### config.mk
export PLATFORM = ihp-sg13g2
export DESIGN_NAME = neuron_layer_sched
export DESIGN_NICKNAME = d
export VERILOG_FILES = /design/src/rtl/neuron_layer_sched.sv
export SDC_FILE = /design/constraint.sdc
export NUM_CORES = 1
export LEC_CHECK = 0
export BUFFER_PORTS_ARGS = -buffer_cell sg13g2_buf_4
export CAP_MARGIN = 40
export CORE_ASPECT_RATIO = 0.9
export CORE_MARGIN = 20
export CORE_UTILIZATION = 50
export CTS_BUF_LIST = sg13g2_buf_4 sg13g2_buf_8
export DETAILED_ROUTE_END_ITERATION = 12
export GPL_TIMING_DRIVEN = 0
export HOLD_SLACK_MARGIN = 0.15
export PLACE_DENSITY = 0.83
export SLEW_MARGIN = 20
export SYNTH_ARGS = -nofsm -noshare
export SYNTH_HDL_FRONTEND = slang
export SYNTH_SLANG_ARGS = --single-unit
### constraint.sdc
create_clock -name clk -period 1.42 [get_ports clk]
set_input_delay 0.142 -clock clk [delete_from_list [all_inputs] [get_ports clk]]
set_output_delay 0.142 -clock clk [all_outputs]
set_load 0.03 [all_outputs]
### src/rtl/neuron_layer_sched.sv
// Layer sequencer: walks each neuron of a layer through one shared
// scalar-product + LUT datapath and streams the activated results out in index order.
module neuron_layer_sched #(
    parameter int unsigned NUM_NEURONS = 4,
    parameter int unsigned ADDR_W      = 2,
    parameter int unsigned DATA_W      = 32,
    parameter int unsigned SP_LATENCY  = 2
) (
    input  logic              clk,
    input  logic              rst,
    input  logic              in_valid,
    output logic              in_ready,
    input  logic [DATA_W-1:0] in_x1,
    input  logic [DATA_W-1:0] in_x2,
    input  logic              wt_we,
    input  logic [ADDR_W-1:0] wt_addr,
    input  logic [DATA_W-1:0] wt_w1,
    input  logic [DATA_W-1:0] wt_w2,
    output logic              wt_err,
    output logic [DATA_W-1:0] dp_a,
    output logic [DATA_W-1:0] dp_w1,
    output logic [DATA_W-1:0] dp_b,
    output logic [DATA_W-1:0] dp_w2,
    output logic              dp_issue,
    input  logic [DATA_W-1:0] dp_result,
    output logic              out_valid,
    input  logic              out_ready,
    output logic [DATA_W-1:0] out_data,
    output logic [ADDR_W-1:0] out_idx,
    output logic              out_last,
    output logic              busy
);

    localparam int unsigned DEPTH = 2 ** ADDR_W;
    localparam int unsigned CNT_W = 4;

    typedef enum logic [1:0] {
        IDLE,
        ISSUE,
        WAIT,
        OUT
    } state_t;

    state_t              state_q, state_d;
    logic [ADDR_W-1:0]   idx_q, idx_d;
    logic [CNT_W-1:0]    cnt_q, cnt_d;
    logic [DATA_W-1:0]   dp_a_q, dp_a_d, dp_b_q, dp_b_d;
    logic [DATA_W-1:0]   dp_w1_q, dp_w1_d, dp_w2_q, dp_w2_d;
    logic                dp_issue_q, dp_issue_d;
    logic                out_valid_q, out_valid_d;
    logic [DATA_W-1:0]   out_data_q, out_data_d;
    logic [ADDR_W-1:0]   out_idx_q, out_idx_d;
    logic                out_last_q, out_last_d;
    logic                wt_err_q, wt_err_d;
    logic                wt_commit;

    logic [DATA_W-1:0]   w1_mem [DEPTH];
    logic [DATA_W-1:0]   w2_mem [DEPTH];

    logic [ADDR_W-1:0]   next_idx;
    logic                idx_is_last;
    logic                addr_ok;

    assign next_idx    = idx_q + ADDR_W'(1);
    assign idx_is_last = ({1'b0, idx_q} == (ADDR_W+1)'(NUM_NEURONS - 1));
    assign addr_ok     = ({1'b0, wt_addr} < (ADDR_W+1)'(NUM_NEURONS));

    // A weight write always takes priority over a vector handshake in the same cycle.
    assign in_ready = (state_q == IDLE) && !wt_we && !rst;
    assign busy     = (state_q != IDLE);

    assign dp_a      = dp_a_q;
    assign dp_b      = dp_b_q;
    assign dp_w1     = dp_w1_q;
    assign dp_w2     = dp_w2_q;
    assign dp_issue  = dp_issue_q;
    assign out_valid = out_valid_q;
    assign out_data  = out_data_q;
    assign out_idx   = out_idx_q;
    assign out_last  = out_last_q;
    assign wt_err    = wt_err_q;

    // Weight register file; intentionally survives reset.
    always_ff @(posedge clk) begin
        if (wt_commit) begin
            w1_mem[wt_addr] <= wt_w1;
            w2_mem[wt_addr] <= wt_w2;
        end
    end

    always_ff @(posedge clk) begin
        if (rst) begin
            state_q     <= IDLE;
            idx_q       <= '0;
            cnt_q       <= '0;
            dp_a_q      <= '0;
            dp_b_q      <= '0;
            dp_w1_q     <= '0;
            dp_w2_q     <= '0;
            dp_issue_q  <= 1'b0;
            out_valid_q <= 1'b0;
            out_data_q  <= '0;
            out_idx_q   <= '0;
            out_last_q  <= 1'b0;
            wt_err_q    <= 1'b0;
        end else begin
            state_q     <= state_d;
            idx_q       <= idx_d;
            cnt_q       <= cnt_d;
            dp_a_q      <= dp_a_d;
            dp_b_q      <= dp_b_d;
            dp_w1_q     <= dp_w1_d;
            dp_w2_q     <= dp_w2_d;
            dp_issue_q  <= dp_issue_d;
            out_valid_q <= out_valid_d;
            out_data_q  <= out_data_d;
            out_idx_q   <= out_idx_d;
            out_last_q  <= out_last_d;
            wt_err_q    <= wt_err_d;
        end
    end

    // Next-state and registered-output logic; dp_* only change when a new neuron is loaded.
    always_comb begin
        state_d     = state_q;
        idx_d       = idx_q;
        cnt_d       = cnt_q;
        dp_a_d      = dp_a_q;
        dp_b_d      = dp_b_q;
        dp_w1_d     = dp_w1_q;
        dp_w2_d     = dp_w2_q;
        dp_issue_d  = 1'b0;
        out_valid_d = out_valid_q;
        out_data_d  = out_data_q;
        out_idx_d   = out_idx_q;
        out_last_d  = out_last_q;
        wt_err_d    = 1'b0;
        wt_commit   = 1'b0;

        if (wt_we) begin
            if ((state_q == IDLE) && addr_ok && !rst) begin
                wt_commit = 1'b1;
            end else begin
                wt_err_d = 1'b1;
            end
        end

        case (state_q)
            IDLE: begin
                if (in_valid && in_ready) begin
                    dp_a_d     = in_x1;
                    dp_b_d     = in_x2;
                    dp_w1_d    = w1_mem[0];
                    dp_w2_d    = w2_mem[0];
                    idx_d      = '0;
                    dp_issue_d = 1'b1;
                    state_d    = ISSUE;
                end
            end
            ISSUE: begin
                if (SP_LATENCY == 0) begin
                    out_data_d  = dp_result;
                    out_idx_d   = idx_q;
                    out_last_d  = idx_is_last;
                    out_valid_d = 1'b1;
                    state_d     = OUT;
                end else begin
                    cnt_d   = CNT_W'(1);
                    state_d = WAIT;
                end
            end
            WAIT: begin
                if (cnt_q == CNT_W'(SP_LATENCY)) begin
                    out_data_d  = dp_result;
                    out_idx_d   = idx_q;
                    out_last_d  = idx_is_last;
                    out_valid_d = 1'b1;
                    state_d     = OUT;
                end else begin
                    cnt_d = cnt_q + CNT_W'(1);
                end
            end
            OUT: begin
                if (out_ready) begin
                    out_valid_d = 1'b0;
                    if (out_last_q) begin
                        state_d = IDLE;
                    end else begin
                        idx_d      = next_idx;
                        dp_w1_d    = w1_mem[next_idx];
                        dp_w2_d    = w2_mem[next_idx];
                        dp_issue_d = 1'b1;
                        state_d    = ISSUE;
                    end
                end
            end
            default: state_d = IDLE;
        endcase
    end

endmodule
# Word-level counts from Yosys, hierarchy flattened
# Memories as Yosys holds them, arrays and structs flattened.
# Index checks and enable logic that the tools add are counted.
# classes
n_addsub,2
eq_ne,10
mux,31
bitwise_logic,1
reduce_logical,18
# ops
op,n
two-way mux 32 bit,6
one-hot mux 32 bit (2 select lines),2
two-way mux 2 bit,6
two-way mux 1 bit,11
"inequality test 2 bit, second input constant",4
one-hot mux 2 bit (4 select lines),1
one-hot mux 4 bit (2 select lines),1
nonzero test 2 bit,4
"equality test 2 bit, second input constant",3
AND reduction 2 bit,3
AND reduction 3 bit,2
"adder 4 x 1 -> 4 bit, second input constant",1
"equality test 4 x 2 -> 1 bit, second input constant",1
logical AND 1 bit,4
two-way mux 4 bit,1
one-hot mux 1 bit (2 select lines),2
one-hot mux 2 bit (2 select lines),1
AND reduction 4 bit,1
"adder 2 x 1 -> 2 bit, second input constant",1
"equality test 2 x 1 -> 1 bit, second input constant",1
zero test 1 bit,2
zero test 2 bit,1
"inequality test 2 x 1 -> 1 bit, second input constant",1
OR reduction 2 bit,1
inverter 1 bit,1
# totals
regBits,174
ramBits,256
inputBits,167
out_inout_bits,168
memories,2
# memory_table
memory,depth,word_bits,read_ports,rd_clocked_by_memory_dff,wr,line,source
w1_mem,4,32,2,0,1,57,logic [DATA_W-1:0] w1_mem [DEPTH];
w2_mem,4,32,2,0,1,58,logic [DATA_W-1:0] w2_mem [DEPTH];

# Logic depth before layout (Yosys ltp)
# Gate-level depths: netlist of the first run.
# depth
word_depth,6
ltp_mapped,8
mapped_depth_nobuf,4

# Least setup slack after synthesis of the first run
# No wires, ideal clock.
# synth_path
kind,register to register
startpoint,reg state_q[1]
endpoint,"reg dp_w1_q[10], in the netlist dp_w1[10]"
arrival_time_ps,1152
required_time_ps,1288
path_slack_ps,137
stages_incl_launch_ff,9
n_path_buf,4
synth_period_minus_slack_ps,1283
cell_sequence,dfrbpq_1 buf_4 nor4_2 a22oi_1 buf_4 buf_8 buf_4 a21oi_1 a221oi_1
# synth_via
elab_chain_cells,6
elab_cells_between_ends,11
cone_classes,eq/ne (4); mux (1); reduce/logical (6)
# synth_rtl
element,line,source
"start, declared",44,"state_t state_q, state_d;"
"start signal, assigned",107,state_q <= state_d;
zero test 2 bit,69,assign in_ready = (state_q == IDLE) && !wt_we && !rst;
logical AND 1 bit (2 in a row),69,
net in_ready,12,"output logic in_ready,"
logical AND 1 bit,150,if (in_valid && in_ready) begin
inequality test 2 x 1 -> 1 bit (no line),-,
AND reduction 4 bit (no line),-,
"end signal, assigned",112,dp_w1_q <= dp_w1_d;
"end, declared",48,"logic [DATA_W-1:0] dp_w1_q, dp_w1_d, dp_w2_q, dp_w2_d;"
# The timed path passes the listed nets, and every way through them passes these cells.
# A chain may end at the register's enable or synchronous reset.

# Final worst setup path of the first run
# layout_path
startpoint,reg state_q[0]
endpoint,"reg dp_w1_q[10], in the netlist dp_w1[10]"
# layout_via
elab_chain_cells,6
elab_cells_between_ends,11
cone_classes,eq/ne (4); mux (1); reduce/logical (6)
# layout_rtl
element,line
zero test 2 bit,"69, 148"
logical AND 1 bit (2 in a row),69
logical AND 1 bit,150
inequality test 2 x 1 -> 1 bit (no line),-
AND reduction 4 bit (no line),-
# Parallel ways exist; a longest one is shown, timed or not.

==> flow_summary.yaml, run 1 <==
outcome:
  status: "completed"
synthesis:
  muxShareOfSynthArea_pct: 16.65
  synth.top_cells.by_area: "dfrbpq_1 60%, mux2_1 17%, a21oi_1 6.1%"
  avgSynthCellArea_um2: 21.37
  syn-instance-count: 1637
  synth_simple_gate_area_share_pct: 6.971
  syn-cell-area_um2: 34980
  ys_warn_count: 1
  synth_top_cell_by_area: "dfrbpq_1"
  ys_seq_elements: 430
  synth_comb_area_leader: "multiplexers"
  ys_seq_area_share_pct: 60.22
  synth-compound-area-share_pct: 10.79
  synth_top_area_share_pct: 60.22
  synth_cell_type_count: 27
  synth-xor-area-share_pct: 0
timing:
  drv_fanout: 0
  setup_viol: 0
  slew_violations: 0
  fin_worst_skew_ns: 0.01835
  tightestPinTransition_ns: 0.3743
  hold_viol_final: 0
  finalCriticalPeriod_ns: 1.373
  fmax_ghz: 0.7285
  fin_hold_ws_ns: 0.1858
  slew_headroom_pct: 85.07
  fin_crit_sh_pct: 96.67
  rsz0062_at_grt: "true"
pwr:
  finalPower_mw: 28.98
  seq_power_share_pct: 67.0
  netSwitchingFraction_pct: 17.08
  comb_power_share_pct: 10.9
  ir_drop_v: 0.009174
  power.internal_mw: 24.03
  p_leak_nw: 1647
  p_per_area_nw_per_um2: 586.0
  power_switching_mw: 4.949
  p_clk_share_pct: 22.1
clock_tree:
  cts_inserted_buffers: 63
  clkTransAtPathRegs_ns: 0.04
  clock_sinks: 430
  cts_tree: "built"
  insertion_delay_ns: 0.32
  cts-htree-levels: 3
  cts_root_buf: "buf_8"
  cts_max_path_buffers: 3
global_routing:
  grt_usage_pct: 12.30
  grt_overflow: 0
  grt_max_degree: 9
  grt_pass1_vias: 16769
  antenna_found_initial: 0
  grt_pass1_wl_um: 131900
final_layout:
  final_util_pct: 72.30
  drive_above_1_share_pct: 21.64
  mostFrequentLayoutCell: "tiehi"
  n_antenna_cell: 0
  final_cell_mix: "430 x tiehi, 427 x dfrbpq_1, 399 x buf_4"
  multiInputGateArea_um2: 12110
  n_fill_cell: 2680
  area_growth_pct: 41.38
  final_cells: 2773
  final_nets: 2938
  seq_area_um2: 21070
place:
  placed_cells: 2527
  port_buffers: 334
  place.gp.congestion: 0.5499
  hpwl_um: 65790
setup_path:
  r2r-start: "state_q[0]$_SDFFE_PP0P_"
  critPathLaunch: "state_q[0]$_SDFFE_PP0P_"
  critical_path_class: "flop to flop"
  cp-start-kind: "flop"
  arrival_ns: 1.53
  crit_required_ns: 1.58
  critPathCaptureType: "flop"
  path_max_fanout: 8
min_path:
  hold_class: "input pin to flop"
  hp-start: "in_valid"
detailed_routing:
  vias: 16171
  drt_first_pass_iters: 6
  ant_nets: 0
  drt-total-wl_um: 90350
  drtIter0Drc: 952
  vias_per_cell: 5.832
  drc: 0
  post_drt_wl_per_cell_um: 32.58
floorplan:
  dieHeight_um: 290.9
  ios: 335
  row_count: 65
  die_w_um: 318.8
  coreArea_um2: 68400
  die-area_um2: 92750
  nWellTaps: 0
  initial_utilization_pct: 51.14
flow_run:
  maxCapViolations: 0
## sequential cells by signal, indices dropped and copies added, names as in the netlist
name,cells
dp_w1,32
out_data,32
dp_w2,32
w1_mem,128
dp_b,32
out_last,1
cnt_q,4
out_idx,2
wt_err,1
idx_q,2
state_q,2
out_valid,1
w2_mem,128
dp_a,32
dp_issue,1
## synth_stat cells
| cell | instances |
|---|---|
| buf_8 | 15 |
| nand3b_1 | 4 |
| nand2_1 | 203 |
| mux2_1 | 321 |
| nor4_2 | 1 |
| nand3_1 | 6 |
| nor4_1 | 4 |
| a21oi_1 | 235 |
| inv_1 | 70 |
| a22oi_1 | 2 |
| buf_1 | 50 |
| or2_1 | 1 |
| a21o_1 | 3 |
| buf_4 | 27 |
| nand2b_1 | 68 |
| nor2b_1 | 5 |
| nor2_2 | 1 |
| nor2_1 | 3 |
| buf_2 | 42 |
| and3_1 | 1 |
| nor3_1 | 1 |
| o21ai_1 | 72 |
| and2_1 | 4 |
| dfrbpq_1 | 430 |
| tiehi | 1 |
| a221oi_1 | 64 |
| nand4_1 | 3 |
## what timing repair did
action	in CTS	in global routing
gates cloned	0	0
endpoints found under the hold margin	357	0
setup endpoints to repair	365	308
pin swaps	12	18
setup buffers	3	14
gates resized for setup	141	94
hold buffers	165	0
## kinds of logic after synthesis
logic type | Yosys count
compound gates | 376
buf+inv | 204
flops | 430
mux | 321
other cells | 1
simple gates | 305
## final cells by class
cell class                      count  area share (%)
Clock inverter                      2         0.02201
Multi-Input combinational cell   1002           24.48
Inverter                           70          0.7704
Timing Repair Buffer              643           19.35
Buffer                            131           3.364
Sequential cell                   430           42.61
Tie cell                          430           6.310
Clock buffer                       65           3.100
## metrics by stage
step	setup slack, ns	TNS (ns)	area (um^2)
after floorplan	0.1365	0	38090
after global placement	-0.01275	-0.01414	42940
after detailed placement	-0.6377	-121.98	43860
after CTS	-0.0005455	-0.0005455	48720
after global routing	-0.05919	-0.3990	49460
final	0.04725	0	49460
## critical path: stages, from the launching register on
cell      delay, ns
dfrbpq_2       0.21
buf_8          0.08
buf_16         0.07
nand2_2        0.09
buf_8          0.11
buf_8          0.09
buf_2          0.11
buf_8          0.10
a21oi_2        0.06
o21ai_1        0.11
a221oi_1       0.18
## power groups by stage
stage | clock network (mW) | logic, mW | registers [mW]
6_report | 6.40 | 3.17 | 19.4
5_1_grt | 6.78 | 3.41 | 19.5
4_1_cts | 6.35 | 3.05 | 19.4
3_5_place_dp | 0 | 2.67 | 19.5
3_3_place_gp | 0 | 2.52 | 19.4
2_1_floorplan | 0 | 1.69 | 19.4
## per-layer routing
metal / wire length [um] / global-route usage [%] / part of all wire (%) / vias to the layer above
Metal1: - / - / - / 7909
Metal2: 48770 / 31.53 / 54 / 7666
Metal4: 4862 / 1.134 / 5.4 / 5
Metal3: 36710 / 18.11 / 41 / 591
Metal5: 18 / 0 / 0.020 / -
## path summary, 6_finish.rpt
path / endpoint / slack [ns] / depth (start not counted)
worst max-delay path: dp_w1[10]$_SDFFE_PP0P_ / 0.05 / 10
worst min-delay path: state_q[0]$_SDFFE_PP0P_ / 0.19 / 4
worst max register to register: dp_w1[10]$_SDFFE_PP0P_ / 0.05 / 10
worst min register to register: out_data[26]$_SDFFE_PP0P_ / 0.30 / 2
Note: power is estimated with default switching activity, not from simulation.
==> inputs of run 2 (changes only) <==
Clock period 1.42 ns to 1.5 ns, I/O delays scaled along.
==> flow_summary.yaml, run 2 (same netlist as run 1, synthesis figures left out) <==
setup_path:
  critical-path-max-stage-delay_ns: 0.37
  reg2reg_slack_ns: 0.05
  worst-path-buf-inv: 8
  arrival_ns: 1.66
  path_max_fanout: 8
  cp_top_family: "buffers and inverters"
  cp_cell_sequence: "dlygate4sd3_1 > buf_4 > nor4_2 > buf_1 > a22oi_1 > buf_4 > buf_8 > buf_16 > buf_8 > buf_8 > a21oi_1 > a221oi_1"
  crit_top_cell: "buf_8"
  critPathCaptureType: "flop"
  slowest_stage: "dlygate4sd3_1"
  cp-start-kind: "input pin"
  crit_required_ns: 1.67
  critical_path_class: "input pin to flop"
clock_tree:
  cts-htree-levels: 3
  cts_inserted_buffers: 63
  insertion_delay_ns: 0.32
  cts_tree: "built"
  cts_root_buf: "buf_8"
  cts_max_path_buffers: 3
  clkTransAtPathRegs_ns: 0.04
  clock_sinks: 430
final_layout:
  final_util_pct: 71.31
  final_cell_mix: "430 x tiehi, 428 x dfrbpq_1, 398 x buf_4"
  drive_above_1_share_pct: 20.85
  top_regs: "w1_mem: 128 flops, w2_mem: 128 flops"
  n_fill_cell: 2771
  n_antenna_cell: 0
  multiInputGateArea_um2: 12070
  area_growth_pct: 39.45
  final_cells: 2762
  seq_area_um2: 21070
  final_nets: 2927
  design_area_um2: 48780
  mostFrequentLayoutCell: "tiehi"
place:
  hpwl_um: 65790
  placed_cells: 2527
  dpl_cell_area_um2: 43860
  place.gp.congestion: 0.5499
  port_buffers: 334
pwr:
  p_per_area_nw_per_um2: 561.2
  netSwitchingFraction_pct: 17.02
  seq_power_share_pct: 67.1
  ir_drop_v: 0.009982
  power_switching_mw: 4.660
  power.internal_mw: 22.71
  p_leak_nw: 1661
  p_clk_share_pct: 22.1
  comb_power_share_pct: 10.8
global_routing:
  grt_max_degree: 9
  grt_pass1_vias: 16705
  grt_overflow: 0
  grt_pass1_wl_um: 131700
  grt_usage_pct: 12.29
  antenna_found_initial: 0
detailed_routing:
  drt-total-wl_um: 89850
  ant_nets: 0
  drc: 0
  vias_per_cell: 5.791
  vias: 15994
  post_drt_wl_per_cell_um: 32.53
  drt_first_pass_iters: 5
  drtIter0Drc: 887
timing:
  fin_worst_skew_ns: 0.01685
  fin_crit_sh_pct: 99.77
  slew_violations: 0
  slew_headroom_pct: 86.14
  hold_viol_final: 0
  setup_viol: 0
  tightestPinTransition_ns: 0.3475
  fmax_ghz: 0.6682
  rsz0062_at_grt: "true"
  finalCriticalPeriod_ns: 1.497
  drv_fanout: 0
floorplan:
  coreArea_um2: 68400
  nWellTaps: 0
  row_count: 65
  dieHeight_um: 290.9
  ios: 335
  die_w_um: 318.8
  die-area_um2: 92750
  initial_utilization_pct: 51.14
outcome:
  status: "completed"
flow_run:
  maxCapViolations: 0
min_path:
  hold_class: "input pin to flop"
==> run 2: layout make-up <==
type,instances,area share (%)
Timing Repair Buffer,630,18.56
Clock inverter,2,0.02232
Tie cell,430,6.398
Inverter,70,0.7811
Sequential cell,430,43.19
Buffer,133,3.162
Clock buffer,65,3.143
Multi-Input combinational cell,1002,24.74
==> run 2: worst min-delay path, delay by kind of cell <==
kind / cells / cell delay, ns
AO/OA/AOI/OAI: 1 / 0.05
buffers and inverters: 2 / 0.17
AND/OR/NAND/NOR: 2 / 0.11
==> run 2: power groups by stage <==
stage / combinational, mW / sequential, mW / clock, mW
CTS: 2.87 / 18.4 / 6.01
detailed placement: 2.53 / 18.5 / 0
global route: 3.18 / 18.5 / 6.42
finish: 2.95 / 18.4 / 6.06
floorplan: 1.60 / 18.4 / 0
global placement: 2.39 / 18.4 / 0
==> run 2: final timing paths <==
path | startpoint | end | depth (start not counted)
setup reg to reg | state_q[1]$_SDFFE_PP0P_ | w1_mem[2][19]$_DFFE_PP_ | 10
hold / removal | in_valid | dp_b[3]$_SDFFE_PP0P_ | 5
setup / recovery | wt_we | dp_w1[8]$_SDFFE_PP0P_ | 12
hold reg to reg | out_data[26]$_SDFFE_PP0P_ | out_data[26]$_SDFFE_PP0P_ | 2
==> run 2: stage by stage <==
step / hold WS (ns) / worst slack, ns / TNS, ns / total power, mW
after global placement: 0.2893 / 0.06725 / 0 / 20.80
after CTS: 0.1795 / 0.0006822 / 0 / 27.23
after detailed placement: 0.2927 / -0.5577 / -94.93 / 21.03
after floorplan: 0.2558 / 0.2165 / 0 / 20.00
after global routing: 0.1974 / -0.01892 / -0.1271 / 28.07
final: 0.2017 / 0.003438 / 0 / 27.37
==> run 2: what timing repair did <==
action | CTS | global route
gates resized for setup | 93 | 67
endpoints found under the hold margin | 357 | 0
pin swaps | 6 | 13
setup endpoints to repair | 306 | 297
hold buffers | 165 | 0
setup buffers | 2 | 2
==> run 2: per-layer routing <==
layer   up-vias  wire length, um  track usage (%)
Metal5        -               14                0
Metal4        2             4648            1.189
Metal3      522            36660            18.10
Metal1     7883                -                -
Metal2     7587            48520            31.45
==> inputs of run 3 (changes only) <==
Settings changed: CORE_ASPECT_RATIO 0.9 to 0.6, GPL_TIMING_DRIVEN 0 to unset.
==> flow_summary.yaml, run 3 (same netlist as run 1, synthesis figures left out) <==
global_routing:
  grt_overflow: 0
  grt_pass1_vias: 16342
  grt_pass1_wl_um: 123400
  antenna_found_initial: 0
  grt-busiest-layer: "Metal2"
  grt_max_degree: 9
  grt_usage_pct: 11.12
  use_metal3_pct: 15.92
  metal4_usage_pct: 0.9496
  metal2_usage_pct: 28.86
setup_path:
  critPathCaptureType: "flop"
  arrival_ns: 1.62
  path_max_fanout: 8
  cp-start-kind: "input pin"
  crit_required_ns: 1.68
  critical_path_class: "input pin to flop"
detailed_routing:
  drtIter0Drc: 1209
  ant_nets: 0
  post_drt_wl_per_cell_um: 29.95
  drt_first_pass_iters: 6
  vias: 15661
  drt-total-wl_um: 81440
  vias_per_cell: 5.760
  drc: 0
pwr:
  power_switching_mw: 4.567
  seq_power_share_pct: 67.5
  comb_power_share_pct: 10.4
  power.internal_mw: 22.64
  netSwitchingFraction_pct: 16.78
  ir_drop_v: 0.009670
  p_per_area_nw_per_um2: 572.0
  p_clk_share_pct: 22.1
  p_leak_nw: 1693
floorplan:
  die-area_um2: 93410
  nWellTaps: 0
  initial_utilization_pct: 51.16
  ios: 335
  row_count: 53
  dieHeight_um: 244.9
  coreArea_um2: 68370
  die_w_um: 381.5
outcome:
  status: "completed"
clock_tree:
  cts_tree: "built"
  cts-htree-levels: 3
  cts_root_buf: "buf_8"
  clkTransAtPathRegs_ns: 0.03
  cts_max_path_buffers: 3
  cts_inserted_buffers: 63
  insertion_delay_ns: 0.32
  clock_sinks: 430
timing:
  slew_headroom_pct: 89.36
  tns_ns: 0
  tightestPinTransition_ns: 0.2668
  fmax_ghz: 0.6921
  rsz0062_at_grt: "false"
  finalCriticalPeriod_ns: 1.445
  setup_viol: 0
  fin_worst_skew_ns: 0.01775
  drv_fanout: 0
  slew_violations: 0
  fin_crit_sh_pct: 96.32
  hold_viol_final: 0
final_layout:
  final_cell_mix: "430 x dfrbpq_1, 430 x tiehi, 344 x buf_4"
  design_area_um2: 47570
  final_util_pct: 69.58
  drive_above_1_share_pct: 17.18
  top_regs: "w1_mem: 128 flops, w2_mem: 128 flops"
  final_nets: 2885
  area_growth_pct: 36.00
  n_antenna_cell: 0
place:
  hpwl_um: 60070
  place.gp.congestion: 0.4837
  dpl_cell_area_um2: 43300
  port_buffers: 334
min_path:
  hold_class: "input pin to flop"
flow_run:
  maxCapViolations: 0
[run 3: cell types whose count changed in the layout (fill, tap and decap cells not counted), sizes merged]
cell,change
buf,-42
inv,-1
[run 3: per-layer routing]
layer	wire length, um	vias up
Metal1	-	7803
Metal2	45210	7267
Metal3	31580	591
Metal4	4647	0
Metal5	0	-
[run 3: power by group through the flow]
stage	Clock, mW	Sequential [mW]	Combinational (mW)
floorplan	0	18.4	1.60
global placement	0	18.4	2.40
detailed placement	0	18.5	2.48
CTS	6.02	18.4	2.80
global route	6.44	18.5	3.08
finish	6.00	18.4	2.84
[run 3: repair_timing]
item | in CTS | in global routing
setup buffers | 0 | 2
setup endpoints to repair | 0 | 72
hold endpoints to repair | 363 | 0
hold buffers | 165 | 0
gates resized for setup | 0 | 9
[run 3: path summary, 6_finish.rpt]
kind	startpoint	to	slack, ns	cells past startpoint
setup / recovery	wt_we	dp_b[13]$_SDFFE_PP0P_	0.06	9
hold reg to reg	dp_b[23]$_SDFFE_PP0P_	dp_b[23]$_SDFFE_PP0P_	0.30	2
setup reg to reg	state_q[1]$_SDFFE_PP0P_	dp_w2[0]$_SDFFE_PP0P_	0.11	8
hold / removal	wt_addr[1]	w1_mem[2][23]$_DFFE_PP_	0.21	4
[run 3: cell type report]
type	count	area, um^2
clock buffer	65	1533
clock inverter	1	7.258
fill	2914	20800
inverter	70	381.0
multi-input combinational	1002	12040
sequential	430	21070
tie	430	3121
timing repair buffer	721	9426
[run 3: stage by stage]
step	hold slack (ns)	total power, mW	worst slack (ns)	cells
global route	0.1986	28.02	0.0004162	2719
finish	0.2084	27.21	0.05520	2719
floorplan	0.2558	20.00	0.2165	2066
CTS	0.1870	27.19	0.006092	2717
global placement	0.2894	20.84	0.1258	2484
detailed placement	0.2928	21.00	0.02414	2486
[run 3: critical path, cell delays in order]
cell and delay [ns]:
dlygate4sd3_1 0.41, buf_4 0.10, nor4_2 0.13, buf_2 0.13, and2_1 0.19, buf_2 0.17, buf_2 0.15, nand2_1 0.09
a21oi_1 0.09
